## src/rtl/csr_machine_file.sv

```systemverilog
// Machine-mode CSR file: read mux, CSRRW/RS/RC updates, 64-bit counters,
// trap entry for exceptions / timer / external interrupts, and mret.
module csr_machine_file #(
    parameter logic [31:0] MTVEC_RESET = 32'h0000_0000
) (
    input  logic        clk,
    input  logic        rst,
    input  logic [31:0] pc,
    input  logic [11:0] csr_addr,
    input  logic [1:0]  csr_op,
    input  logic [31:0] csr_wdata,
    input  logic        instr_retire,
    input  logic        exc_req,
    input  logic [31:0] exc_cause,
    input  logic        mret,
    input  logic        timer_irq,
    input  logic        ext_irq,
    output logic [31:0] csr_rdata,
    output logic        redirect_valid,
    output logic [31:0] redirect_pc
);

    localparam logic [31:0] MTVEC_INIT = MTVEC_RESET & ~32'h3;
    localparam logic [31:0] MIE_MASK   = 32'h0000_0880;

    logic        st_mie_q, st_mie_d;
    logic        st_mpie_q, st_mpie_d;
    logic [31:0] mie_q, mie_d;
    logic [31:0] mtvec_q, mtvec_d;
    logic [31:0] mscratch_q, mscratch_d;
    logic [31:0] mepc_q, mepc_d;
    logic [31:0] mcause_q, mcause_d;
    logic [63:0] mcycle_q, mcycle_d;
    logic [63:0] minstret_q, minstret_d;

    logic [31:0] mstatus_rd;
    logic [31:0] mip_rd;
    logic [31:0] wval;
    logic        irq_ext;
    logic        irq_tmr;
    logic        trap;
    logic        wr_en;

    assign mstatus_rd = 32'h0000_1800
                      | {24'd0, st_mpie_q, 7'd0}
                      | {28'd0, st_mie_q, 3'd0};
    assign mip_rd     = {20'd0, ext_irq, 3'd0, timer_irq, 7'd0};

    assign irq_ext = st_mie_q & mie_q[11] & ext_irq;
    assign irq_tmr = st_mie_q & mie_q[7] & timer_irq;
    assign trap    = irq_ext | irq_tmr | exc_req;
    assign wr_en   = (csr_op != 2'b00) & ~trap & ~mret;

    assign redirect_valid = ~rst & (trap | mret);
    assign redirect_pc    = trap ? mtvec_q : mepc_q;

    // Combinational read of the addressed CSR (pre-update value)
    always_comb begin
        csr_rdata = 32'd0;
        case (csr_addr)
            12'h300: csr_rdata = mstatus_rd;
            12'h304: csr_rdata = mie_q;
            12'h305: csr_rdata = mtvec_q;
            12'h340: csr_rdata = mscratch_q;
            12'h341: csr_rdata = mepc_q;
            12'h342: csr_rdata = mcause_q;
            12'h344: csr_rdata = mip_rd;
            12'hB00: csr_rdata = mcycle_q[31:0];
            12'hB80: csr_rdata = mcycle_q[63:32];
            12'hB02: csr_rdata = minstret_q[31:0];
            12'hB82: csr_rdata = minstret_q[63:32];
            default: csr_rdata = 32'd0;
        endcase
    end

    // Read-modify-write value for the CSR instruction
    always_comb begin
        wval = csr_rdata;
        case (csr_op)
            2'b01:   wval = csr_wdata;
            2'b10:   wval = csr_rdata | csr_wdata;
            2'b11:   wval = csr_rdata & ~csr_wdata;
            default: wval = csr_rdata;
        endcase
    end

    // Next state: trap > mret > CSR write, counters run underneath
    always_comb begin
        st_mie_d   = st_mie_q;
        st_mpie_d  = st_mpie_q;
        mie_d      = mie_q;
        mtvec_d    = mtvec_q;
        mscratch_d = mscratch_q;
        mepc_d     = mepc_q;
        mcause_d   = mcause_q;
        mcycle_d   = mcycle_q + 64'd1;
        minstret_d = minstret_q;
        if (instr_retire && !trap) begin
            minstret_d = minstret_q + 64'd1;
        end
        if (trap) begin
            mepc_d    = pc & ~32'h3;
            st_mpie_d = st_mie_q;
            st_mie_d  = 1'b0;
            if (irq_ext) begin
                mcause_d = 32'h8000_000B;
            end else if (irq_tmr) begin
                mcause_d = 32'h8000_0007;
            end else begin
                mcause_d = exc_cause;
            end
        end else if (mret) begin
            st_mie_d  = st_mpie_q;
            st_mpie_d = 1'b1;
        end else if (wr_en) begin
            case (csr_addr)
                12'h300: begin
                    st_mie_d  = wval[3];
                    st_mpie_d = wval[7];
                end
                12'h304: mie_d      = wval & MIE_MASK;
                12'h305: mtvec_d    = wval & ~32'h3;
                12'h340: mscratch_d = wval;
                12'h341: mepc_d     = wval & ~32'h3;
                12'h342: mcause_d   = wval;
                12'hB00: mcycle_d   = {mcycle_q[63:32], wval};
                12'hB80: mcycle_d   = {wval, mcycle_q[31:0]};
                12'hB02: minstret_d = {minstret_q[63:32], wval};
                12'hB82: minstret_d = {wval, minstret_q[31:0]};
                default: ;
            endcase
        end
    end

    // State registers with asynchronous reset
    always_ff @(posedge clk or posedge rst) begin
        if (rst) begin
            st_mie_q   <= 1'b0;
            st_mpie_q  <= 1'b0;
            mie_q      <= 32'd0;
            mtvec_q    <= MTVEC_INIT;
            mscratch_q <= 32'd0;
            mepc_q     <= 32'd0;
            mcause_q   <= 32'd0;
            mcycle_q   <= 64'd0;
            minstret_q <= 64'd0;
        end else begin
            st_mie_q   <= st_mie_d;
            st_mpie_q  <= st_mpie_d;
            mie_q      <= mie_d;
            mtvec_q    <= mtvec_d;
            mscratch_q <= mscratch_d;
            mepc_q     <= mepc_d;
            mcause_q   <= mcause_d;
            mcycle_q   <= mcycle_d;
            minstret_q <= minstret_d;
        end
    end

endmodule

```

## config.mk

```make
export PLATFORM = ihp-sg13g2
export DESIGN_NAME = csr_machine_file
export DESIGN_NICKNAME = d
export VERILOG_FILES = /design/src/rtl/csr_machine_file.sv
export SDC_FILE = /design/constraint.sdc
export NUM_CORES = 1
export LEC_CHECK = 0
export ABC_AREA = 1
export BUFFER_PORTS_ARGS = -buffer_cell sg13g2_buf_4
export CAP_MARGIN = 40
export CORE_UTILIZATION = 65
export CTS_BUF_LIST = sg13g2_buf_4 sg13g2_buf_8 sg13g2_buf_16
export DETAILED_ROUTE_END_ITERATION = 10
export PLACE_DENSITY = 0.89
export SETUP_SLACK_MARGIN = 0.02
export SLEW_MARGIN = 25
export SYNTH_ARGS = -nofsm -noshare
export SYNTH_HDL_FRONTEND = slang
export SYNTH_SLANG_ARGS = --single-unit
```

## constraint.sdc

```tcl
create_clock -name clk -period 7.15 [get_ports clk]
set_clock_uncertainty 0.1 [all_clocks]
set_input_delay 0.3575 -clock clk [delete_from_list [all_inputs] [get_ports clk]]
set_output_delay 0.3575 -clock clk [all_outputs]
set_load 0.03 [all_outputs]
```

==> metrics, run 1 <==
hold_buf cts=0; final setup fails=0; Setup CP Type=reg2reg; drc violations=0; Worst Hold Class=in2reg; routed via count=17.7k; Worst Reg-to-Reg Cells=22; most frequent cells in the layout=357 x nand2_1, 265 x inv_1, 256 x dfrbpq_1; Required @ worst endpoint=~7.2 ns; HPWL Detailed=68400 um; Worst EP arrival=4.60 ns; die area=approximately 61000 sq um; core area=43800 sq um; Max stage delay cell, worst path=nand4_1; critical hold path startpoint=exc_cause[5]; final wirelength=roughly 85000 um; relative slew slack=72.2%; area taken by multi-input logic gates=about 13000 sq um; R2R setup slack=2.62 ns; I/O pins=182; Synth Area per Inst=~14 sq um; fmax=0.221 GHz; commonest non-fill, non-tap cell in the layout=nand2_1; crit path cell chain=inv_4 -> nor3_2 -> nor2_1 -> nand2_1 -> nor2b_2 -> nand4_1 -> nor3_2 -> nand4_1 -> nor3_2 -> nand4_1 -> nor2_1 -> nand2_2 -> nor2_2 -> nand4_1 -> nor3_2 -> nand2_1 -> nor2_2 -> nand2_1 -> nor2b_1 -> nand3_1 -> o21ai_1 -> nand3_1; CP endpoint kind=flop; Area Growth Syn to Fin=13.7%; RD Place Congestion=0.643; Skew-Pair Late Insertion Delay=0.30 ns; clk buf depth=3; Post-Layout Cell Count=2335; Final Cycle Share=between 60% and 70%; number of library cell types mapped by synthesis=34; cell count after placement=2294; Port Buf Inserts=approximately 180; Metal4 WL post-DR=11000 um; WL per Instance=36.5 um; # fillers=1820; Tmin final=4.53 ns; cts repair resizes=0; Metal3 wire len=around 37000 um; Worst VDD drop=0.00163 V; Metal2 wire length=35800 um; Post-Layout Inst Area=32900 sq um; first-pass GRT wire length=126000 um; sequential area share after synthesis=43.3%; final hold viol count=0; grt ovf=0; Starting Density=66.1%; Mapped Area=28900 sq um; RSZ-0062 raised after global routing=no; Worst-Margin Slew=0.698 ns; Reg area=12500 sq um; Critical R2R Capture=minstret_q[57]; Final Total Pwr=3.49 mW; largest net degree at the start of global routing=9; Pleak=929 nW; CTS tree=built; pins over their fanout limit=0; status=complete, no violations; Hold Crit Endpoint=mcause_q[5]; MaxCap Viol Count=0; Synth Warn #=1; power per cell area=106 nW/um^2; Setup Buffers After CTS=0; vias in the first global route=roughly 16k; antenna violations before repair=0; drt pass-1 iters=5; Final Slew Violations=0; crit start category=flop; Layout Nets=2454; Die X=246 um; Tapcell Cnt=0; Tot GR Track Use=18.1%; CTS sink cnt=roughly 260; number of diodes=0; TritonCTS buffer count=41; share of cells above drive strength 1=10.8%; Starting DRT DRC Count=2293; row cnt=55; DP Area=31300 sq um; number of synthesized register bits=256; WP buf/inv=1; Reg2Reg Launch Point=st_mie_q; Worst-path clk slew=around 0.03 ns; Core Util, Final=75.1%; chip height=about 250 um; crit-path max FO=7; Fin Setup TNS=0 ns; Post-DRT Antenna Nets=0; vias per std cell=approximately 7.6; H-tree depth=3; Slowest Stage Delay on Critical Path=roughly 0.42 ns; synthesized instance count=2106; CP delay by family, top=simple AND/OR/NAND/NOR gates; root buffer cell=buf_8; Hold Path Depth=3
-- metal layers --
metal   track usage (%)  vias up  share of wire (%)
Metal5            0.397        -                1.7
Metal4             2.49      133                 13
Metal3             28.2     1584                 43
Metal2             43.2     8129                 42
Metal1                -     7860                  -
-- cell usage after synthesis --
| cell | number | share of area (%) |
|---|---|---|
| nand2_1 | 357 | 9.0 |
| inv_1 | 265 | 5.0 |
| dfrbpq_1 | 256 | 43 |
| a22oi_1 | 222 | 8.3 |
| a21oi_1 | 158 | 5.0 |
| buf_1 | 157 | 3.9 |
| o21ai_1 | 130 | 4.1 |
| nand3_1 | 125 | 3.9 |
| nor2_1 | 116 | 2.9 |
| nand4_1 | 54 | 2.0 |
| mux2_1 | 48 | 3.0 |
| a221oi_1 | 42 | 2.1 |
| nor3_1 | 28 | 0.88 |
| nand2b_1 | 25 | 0.78 |
| nor3_2 | 17 | 0.96 |
| buf_8 | 13 | 1.1 |
| xnor2_1 | 12 | 0.60 |
| nor2b_1 | 11 | 0.34 |
| buf_4 | 10 | 0.50 |
| and2_1 | 8 | 0.25 |
| buf_2 | 8 | 0.25 |
| nor4_1 | 8 | 0.30 |
| nand2_2 | 7 | 0.26 |
| nand3b_1 | 7 | 0.31 |
| a21o_1 | 5 | 0.22 |
| inv_2 | 4 | 0.10 |
| nor2_2 | 4 | 0.15 |
| and3_1 | 3 | 0.13 |
| buf_16 | 1 | 0.16 |
| inv_4 | 1 | 0.038 |
| nor2b_2 | 1 | 0.044 |
| or2_1 | 1 | 0.031 |
| tielo | 1 | 0.025 |
| xor2_1 | 1 | 0.050 |
-- power breakdown --
group | internal [mW] | switching (mW)
registers | 2.00 | 0.0483
logic | 0.101 | 0.174
clock network | 0.742 | 0.427
total | 2.84 | 0.649
-- cells by family (layout without fill, tap and decap cells) --
logic type             Yosys count  after routing  share of synthesized area (%)
buffers and inverters          459            687                           11.0
AND/OR/NAND/NOR                772            772                           22.3
flip-flops                     256            256                           43.3
XOR/XNOR                        13             13                          0.652
multiplexers                    48             48                           3.01
AO/OA/AOI/OAI                  557            557                           19.7
other                            1              2                         0.0251
-- worst reg2reg max path, stage delays in order (launching register included) --
cell      delay [ns]
dfrbpq_1        0.25
inv_4           0.05
nor3_2          0.06
nor2_1          0.07
nand2_1         0.16
nor2b_2         0.14
nand4_1         0.25
nor3_2          0.13
nand4_1         0.35
nor3_2          0.23
nand4_1         0.31
nor2_1          0.18
nand2_2         0.10
nor2_2          0.11
nand4_1         0.42
nor3_2          0.27
nand2_1         0.11
nor2_2          0.11
nand2_1         0.30
nor2b_1         0.32
nand3_1         0.18
o21ai_1         0.13
nand3_1         0.08
-- sequential cells by signal, summed over array words and instances, names as in the netlist --
register,flops
minstret_q,64
mie_q,2
mepc_q,30
mscratch_q,32
mtvec_q,30
st_mie_q,1
mcause_q,32
mcycle_q,64
st_mpie_q,1
-- how the worst max path moves through the flow --
stage                      startpoint             end  slack [ns]  cells after the start
final                        st_mie_q  minstret_q[57]        2.62                     22
after global routing      mcycle_q[0]    mcycle_q[61]        2.37                     19
after CTS                    st_mie_q  minstret_q[57]        2.79                     22
after detailed placement      ext_irq  minstret_q[57]        2.58                     23
after global placement        ext_irq  minstret_q[57]        2.80                     23
after floorplan                   rst     mcause_q[0]        2.16                      1
-- cell type report --
class,instances,share of cell area (%)
tie,2,0.0441
clock buffer,41,5.05
multi-input combinational,1390,40.1
sequential,256,38.1
timing repair buffer,376,12.2
inverter,270,4.50
-- metrics by stage --
stage                     setup slack, ns  hold WS (ns)
after global routing                 2.37         0.153
after floorplan                      2.16         0.168
after global placement               2.80         0.177
after CTS                            2.79         0.148
after detailed placement             2.58         0.182
final                                2.62         0.172
Power figures use the tool's default switching activity.
==> inputs of run 2 (changes only) <==
--- a/config.mk
+++ b/config.mk
@@ -8,10 +8,10 @@
 export ABC_AREA = 1
 export BUFFER_PORTS_ARGS = -buffer_cell sg13g2_buf_4
 export CAP_MARGIN = 40
-export CORE_UTILIZATION = 65
+export CORE_UTILIZATION = 54
 export CTS_BUF_LIST = sg13g2_buf_4 sg13g2_buf_8 sg13g2_buf_16
 export DETAILED_ROUTE_END_ITERATION = 10
-export PLACE_DENSITY = 0.89
+export PLACE_DENSITY = 0.79
 export SETUP_SLACK_MARGIN = 0.02
 export SLEW_MARGIN = 25
 export SYNTH_ARGS = -nofsm -noshare
==> constraint.sdc (replaced) <==
create_clock -name clk -period 3.8 [get_ports clk]
set_clock_uncertainty 0.1 [all_clocks]
set_input_delay 0.19 -clock clk [delete_from_list [all_inputs] [get_ports clk]]
set_output_delay 0.19 -clock clk [all_outputs]
set_load 0.03 [all_outputs]
==> run 2 against run 1 <==
Effect of this change: fmax increased by 30%; first-iteration DRC count decreased by 22%; combinational power increased by 94%; sequential share of layout area decreased by 0.62 points; clock power increased by 87%; register-to-register slack got worse by 2.3 ns; sequential cell count unchanged; non-clock buffer count increased by 46; critical path type unchanged; highest routed layer unchanged.
==> metrics, run 2 (synthesis results as in run 1) <==
status=complete, no violations; H-tree depth=3 (unchanged); crit path cell chain=inv_4 -> nor3_2 -> nor2_1 -> nand2_1 -> nor2b_2 -> nand4_1 -> nor3_2 -> nand4_1 -> nor3_2 -> nand4_1 -> nor2_1 -> nand2_2 -> nor2_2 -> nand4_1 -> nor3_2 -> nand2_1 -> nor2_2 -> nand2_1 -> buf_1 -> nor3_2 -> nand3_1 -> a21oi_1 -> nand2_1 -> nand3_1; drc violations=0 (unchanged); I/O pins=182 (unchanged); Metal2 wire length=37000 um (+3.3%); clock group share of total power=33.3% (-0.2 points); Final Slew Violations=0 (unchanged); Layout Nets=2500 (+1.9%); root buffer cell=buf_8; Pleak=1410 nW (+52%); final hold viol count=0 (unchanged); Tot GR Track Use=15.4% (-2.7 points); Slowest Stage Delay on Critical Path=0.23 ns (-0.19 ns); final setup fails=0 (unchanged); RSZ-0062 raised after global routing=no; Worst path most repeated cell=nor3_2; fmax=0.287 GHz (+30%); Post-DRT Antenna Nets=0 (unchanged); top flop regs=mcycle_q x64, minstret_q x64; core area=52400 sq um (+20%); CTS sink cnt=256 (unchanged); Max stage delay cell, worst path=dfrbpq_1; routed via count=17.3k (-2.5%); Tmin final=3.49 ns (-1.04 ns); Comb pwr share=8.1% (+0.2 points); power per cell area=196 nW/um^2 (+85%); cts repair resizes=0 (unchanged); Starting Density=55.3% (-11 points); Die X=267 um (+8.3%); final wirelength=85900 um (+0.71%); Worst EP arrival=3.56 ns (-1.04 ns); HPWL Detailed=70000 um (+2.3%); CP delay by family, top=simple AND/OR/NAND/NOR gates; WP buf/inv=2 (+1); Metal3 wire len=39000 um (+5.3%); grt ovf=0 (unchanged); CP endpoint kind=flop; Starting DRT DRC Count=1790 (-22%); row cnt=60 (+9.1%); Worst Hold Class=in2reg; pins over their fanout limit=0 (unchanged); Worst VDD drop=0.00605 V (+270%); Metal4 WL post-DR=9010 um (-18%); crit start category=flop; most frequent cells in the layout=357 x nand2_1, 264 x inv_1, 256 x dfrbpq_1; Required @ worst endpoint=3.88 ns (-3.34 ns); crit-path max FO=5 (-2); relative slew slack=72.1% (-0.078 points); first-pass GRT wire length=126000 um (+0.17%); commonest non-fill, non-tap cell in the layout=nand2_1; CTS tree=built; RD Place Congestion=0.622 (-3.2%); share of cells above drive strength 1=10.8% (+0.043 points); part of the power in registers=58.6% (about the same); MaxCap Viol Count=0 (unchanged); Port Buf Inserts=177 (unchanged); Psw=1.20 mW (+86%); Power Internal=5.36 mW (+89%); Final Cycle Share=91.7% (+28 points); Skew-Pair Late Insertion Delay=0.30 ns (about the same); switch share=18.3% (-0.24 points); antenna violations before repair=0 (unchanged); Tapcell Cnt=0 (unchanged); Setup CP Type=reg2reg; drt pass-1 iters=5 (unchanged); Worst-Margin Slew=0.700 ns (+0.00196 ns); Worst-path clk slew=0.03 ns (about the same); Fin Setup TNS=0 ns (unchanged); die area=71000 sq um (+17%); TritonCTS buffer count=41 (unchanged); number of diodes=0 (unchanged); Min Hold Slack=0.0203 ns (-0.152 ns); chip height=267 um (+8.3%); clk buf depth=3 (unchanged); WL per Instance=36.1 um (-1.2%); Area Growth Syn to Fin=15.6%; largest net degree at the start of global routing=9 (unchanged); vias per std cell=7.25 (-4.4%); vias in the first global route=16.4k (+0.47%)
-- run 2: path summary, 6_finish.rpt --
path                               start  depth (start not counted)              to  slack [ns]
min                                pc[8]                          3       mepc_q[8]        0.02
min in group asynchronous            rst                          2       mepc_q[3]        0.10
max reg2reg                     st_mie_q                         24  minstret_q[61]        0.31
max                             st_mie_q                         24  minstret_q[61]        0.31
max in group asynchronous            rst                          6    mcycle_q[38]        2.46
min reg2reg                mscratch_q[1]                          2   mscratch_q[1]        0.19
-- run 2: cell type report --
| type | instances | area [sq um] |
|---|---|---|
| Multi-Input combinational cell | 1390 | 13200 |
| Tie cell | 2 | 14.5 |
| Fill cell | 2599 | 18900 |
| Inverter | 270 | 1480 |
| Sequential cell | 256 | 12500 |
| Timing Repair Buffer | 422 | 4560 |
| Clock buffer | 41 | 1660 |
-- run 2: what timing repair did --
| action | CTS | global route |
|---|---|---|
| hold endpoints to repair | 20 | 1 |
| setup buffers | 0 | 2 |
| hold buffers | 20 | 1 |
| endpoints found under the setup margin | 0 | 7 |
-- run 2: worst min-delay path, stage by stage --
cell     delay (ns)
buf_4          0.06
a21oi_1        0.07
a22oi_1        0.06
-- run 2: metal layers --
layer / GRT usage [%] / share of wire (%) / vias to the layer above
Metal2: 35.8 / 43 / 7971
Metal5: 0.163 / 1.1 / -
Metal3: 25.2 / 45 / 1237
Metal4: 1.67 / 10 / 76
Metal1: - / - / 7971
-- run 2: through the flow --
step	cells	utilization [%]	total power, mW	setup slack [ns]	cell area, sq um
2_1_floorplan	2107	-	4.14	0.873	29000
3_3_place_gp	2317	60.0	4.35	0.408	31400
3_5_place_dp	2317	60.0	4.37	0.334	31400
4_1_cts	2378	63.8	6.53	0.318	33400
5_1_grt	2381	63.9	6.69	0.0743	33500
6_report	2381	63.9	6.57	0.315	33500
-- run 2: power groups by stage --
stage | combinational (mW) | clock [mW] | sequential, mW
after floorplan | 0.289 | 0 | 3.85
after global placement | 0.486 | 0 | 3.87
after detailed placement | 0.502 | 0 | 3.87
after CTS | 0.519 | 2.17 | 3.84
after global routing | 0.571 | 2.26 | 3.86
final | 0.533 | 2.19 | 3.85
==> inputs of run 3 (changes only) <==
--- a/config.mk
+++ b/config.mk
@@ -5,13 +5,12 @@
 export SDC_FILE = /design/constraint.sdc
 export NUM_CORES = 1
 export LEC_CHECK = 0
-export ABC_AREA = 1
 export BUFFER_PORTS_ARGS = -buffer_cell sg13g2_buf_4
-export CAP_MARGIN = 40
-export CORE_UTILIZATION = 54
+export CAP_MARGIN = 20
+export CORE_UTILIZATION = 61
 export CTS_BUF_LIST = sg13g2_buf_4 sg13g2_buf_8 sg13g2_buf_16
 export DETAILED_ROUTE_END_ITERATION = 10
-export PLACE_DENSITY = 0.79
+export PLACE_DENSITY = 0.83
 export SETUP_SLACK_MARGIN = 0.02
 export SLEW_MARGIN = 25
 export SYNTH_ARGS = -nofsm -noshare
==> constraint.sdc (replaced) <==
create_clock -name clk -period 3.4 [get_ports clk]
set_clock_uncertainty 0.1 [all_clocks]
set_input_delay 0.17 -clock clk [delete_from_list [all_inputs] [get_ports clk]]
set_output_delay 0.17 -clock clk [all_outputs]
set_load 0.03 [all_outputs]
==> run 3 against run 2 <==
Effect of this change: non-clock buffer count increased by 132; die area increased by 3.2%; final cell count increased by 9.1%; clock power increased by 14%; synthesized cell count increased by 13%; critical path depth decreased by 13; critical path type is now in2reg; critical endpoint is now mcycle_q[55]; largest power group unchanged.
==> metrics, run 3 <==
status=complete, no violations; Worst Reg-to-Reg Cells=9 (-63%); TritonCTS buffer count=41 (unchanged); Pleak=1320 nW (-6.6%); CP startpoint=exc_req; root buffer cell=buf_8; setup ws final=0.613 ns (+0.298 ns); die area=73300 sq um (+3.2%); sequential area share after synthesis=37.0% (-6.3 points); vias in the first global route=18.9k (+16%); Final Slew Violations=0 (unchanged); Top FF cell, synth=dfrbpq_1; first-pass GRT wire length=152000 um (+21%); drc violations=0 (unchanged); CP endpoint kind=flop; most common library cells after synthesis=256 x dfrbpq_1, 247 x o21ai_1, 225 x nand3_1; relative slew slack=58.7% (-13 points); final hold viol count=0 (unchanged); MaxCap Viol Count=0 (unchanged); Required @ worst endpoint=3.47 ns (-0.41 ns); Critical R2R Capture=minstret_q[35]; Worst-Margin Slew=1.04 ns (+0.336 ns); pins over their fanout limit=0 (unchanged); Port Buf Inserts=177 (unchanged); Core Util, Final=69.0% (+5.1 points); HPWL Detailed=83400 um (+19%); Setup CP Type=in2reg; routed via count=20.9k (+21%); Synth Area per Inst=14.3 sq um (+3.8%); Synth area leader=dfrbpq_1; power per cell area=201 nW/um^2 (+2.6%); most frequent cells in the layout=296 x buf_1, 256 x dfrbpq_1, 247 x o21ai_1; Fin Setup TNS=0 ns (unchanged); Mapped Area=33900 sq um (+17%); Synth Warn #=1 (unchanged); number of library cell types mapped by synthesis=37 (+8.8%); Skew-Pair Late Insertion Delay=0.31 ns (about the same); Layout Nets=2716 (+8.6%); CTS sink cnt=256 (unchanged); DP Area=34800 sq um (+11%); top flop regs=mcycle_q x64, minstret_q x64; Worst VDD drop=0.00444 V (-27%); H-tree depth=3 (unchanged); count leader, synth=dfrbpq_1; RD Place Congestion=0.618 (-0.69%); Post-Layout Inst Area=37400 sq um (+12%); grt ovf=0 (unchanged); Area contributors post-synth=dfrbpq_1 37%, o21ai_1 6.6%, nand3_1 6.0%; # fillers=2524 (-2.9%); Hold Path Depth=3 (unchanged); final setup fails=0 (unchanged); row cnt=61 (+1.7%); Starting Density=62.5% (+7.2 points); RSZ-0062 raised after global routing=no; Worst-path clk slew=0.03 ns (about the same); Synth top area share=37.0% (-6.3 points); Area Growth Syn to Fin=10.5%; R2R setup slack=0.64 ns (+0.33 ns); commonest non-fill, non-tap cell in the layout=buf_1; final wirelength=105000 um (+22%); antenna violations before repair=0 (unchanged); Post-DRT Antenna Nets=0 (unchanged); vias per std cell=8.06 (+11%); largest net degree at the start of global routing=9 (unchanged); Tot GR Track Use=18.3% (+2.9 points); drt pass-1 iters=5 (unchanged); critical hold path startpoint=csr_addr[2]; Final Cycle Share=82.0%; fmax=around 0.36 GHz; share of cells above drive strength 1=10.3% (-0.55 points); number of synthesized register bits=256 (unchanged); Reg2Reg Launch Point=st_mie_q; Starting DRT DRC Count=2891 (+62%); Tmin final=2.79 ns; synthesized instance count=2374 (+13%); core area=54200 sq um (+3.6%); Die X=271 um (+1.6%); dpl ws=0.538 ns (+0.203 ns); I/O pins=182 (unchanged); CTS tree=built; clk buf depth=3 (unchanged); WL per Instance=40.4 um (+12%); chip height=271 um (+1.6%); crit-path max FO=8 (+3); Tapcell Cnt=0 (unchanged); Worst Hold Class=in2reg; crit start category=input pin; Worst EP arrival=2.86 ns (-0.70 ns); Setup Buffers After CTS=0 (unchanged); Hold Crit Endpoint=mie_q[11]; number of diodes=0 (unchanged)
## run 3: changes by cell type in the layout (fill, tap and decap cells not counted), moves of 30 or more
cell,before,now
nand2_1,357,136
inv_1,264,90
a22oi_1,222,92
o21ai_1,130,247
nand3_1,125,225
buf_1,219,296
a221oi_1,42,117
and2_1,8,61
nor2_1,116,166
and4_1,0,38
a21o_1,5,42
dlygate4sd3_1,21,58
nand4_1,54,86
nor3_1,28,58
## run 3: area by class of cell
| type | instances | area [sq um] | area share [%] |
|---|---|---|---|
| inverter | 91 | 497 | 1.33 |
| tie | 2 | 14.5 | 0.0388 |
| timing repair buffer | 554 | 5910 | 15.8 |
| multi-input combinational | 1653 | 16800 | 44.9 |
| clock buffer | 41 | 1660 | 4.44 |
| sequential | 256 | 12500 | 33.5 |
## run 3: what timing repair did
action | CTS | global route
endpoints found under the hold margin | 58 | 0
resized for setup | 0 | 0
hold buffers | 58 | 0
## run 3: worst max-delay path, cell delays in order
cell	delay, ns
dlygate4sd3_1	0.38
buf_4	0.09
buf_1	0.13
nor2_1	0.11
nand4_1	0.41
nor3_1	0.89
buf_2	0.35
buf_1	0.12
nor2_1	0.04
a22oi_1	0.09
o21ai_1	0.06
## run 3: worst max path at each step
stage | end | cells past startpoint
3_5_place_dp | mcycle_q[49] | 12
3_3_place_gp | mcycle_q[49] | 12
6_report | mcycle_q[55] | 11
5_1_grt | redirect_pc[18] | 7
2_1_floorplan | mcause_q[0] | 1
4_1_cts | redirect_pc[18] | 7
## run 3: kinds of logic after synthesis
family	synth area share (%)
buffers and inverters	13.4
flip-flops	37.0
multiplexers	2.74
AND/OR/NAND/NOR	25.7
AO/OA/AOI/OAI	20.6
other	0.0214
XOR/XNOR	0.557
## run 3: routing by layer
layer / part of all wire (%) / routed length, um / track usage [%] / up-vias
Metal5: 1.9 / 2000 / 0.448 / -
Metal1: - / - / - / 9169
Metal3: 44 / 45800 / 28.8 / 1998
Metal2: 40 / 42200 / 42.0 / 9576
Metal4: 14 / 15100 / 3.64 / 178
## run 3: where the power goes
group          total, mW  internal [mW]  switching (mW)
Combinational      0.711          0.282           0.429
Sequential          4.33           4.20           0.129
Clock               2.49           1.56           0.930
Total               7.54           6.05            1.49
## run 3: stage by stage
step / cells / power [mW] / hold WS, ns
CTS: 2597 / 7.46 / 0.00359
detailed placement: 2498 / 4.99 / 0.178
floorplan: 2375 / 4.76 / 0.163
global placement: 2498 / 4.97 / 0.173
finish: 2597 / 7.54 / 0.0246
global route: 2597 / 7.66 / 0.00188
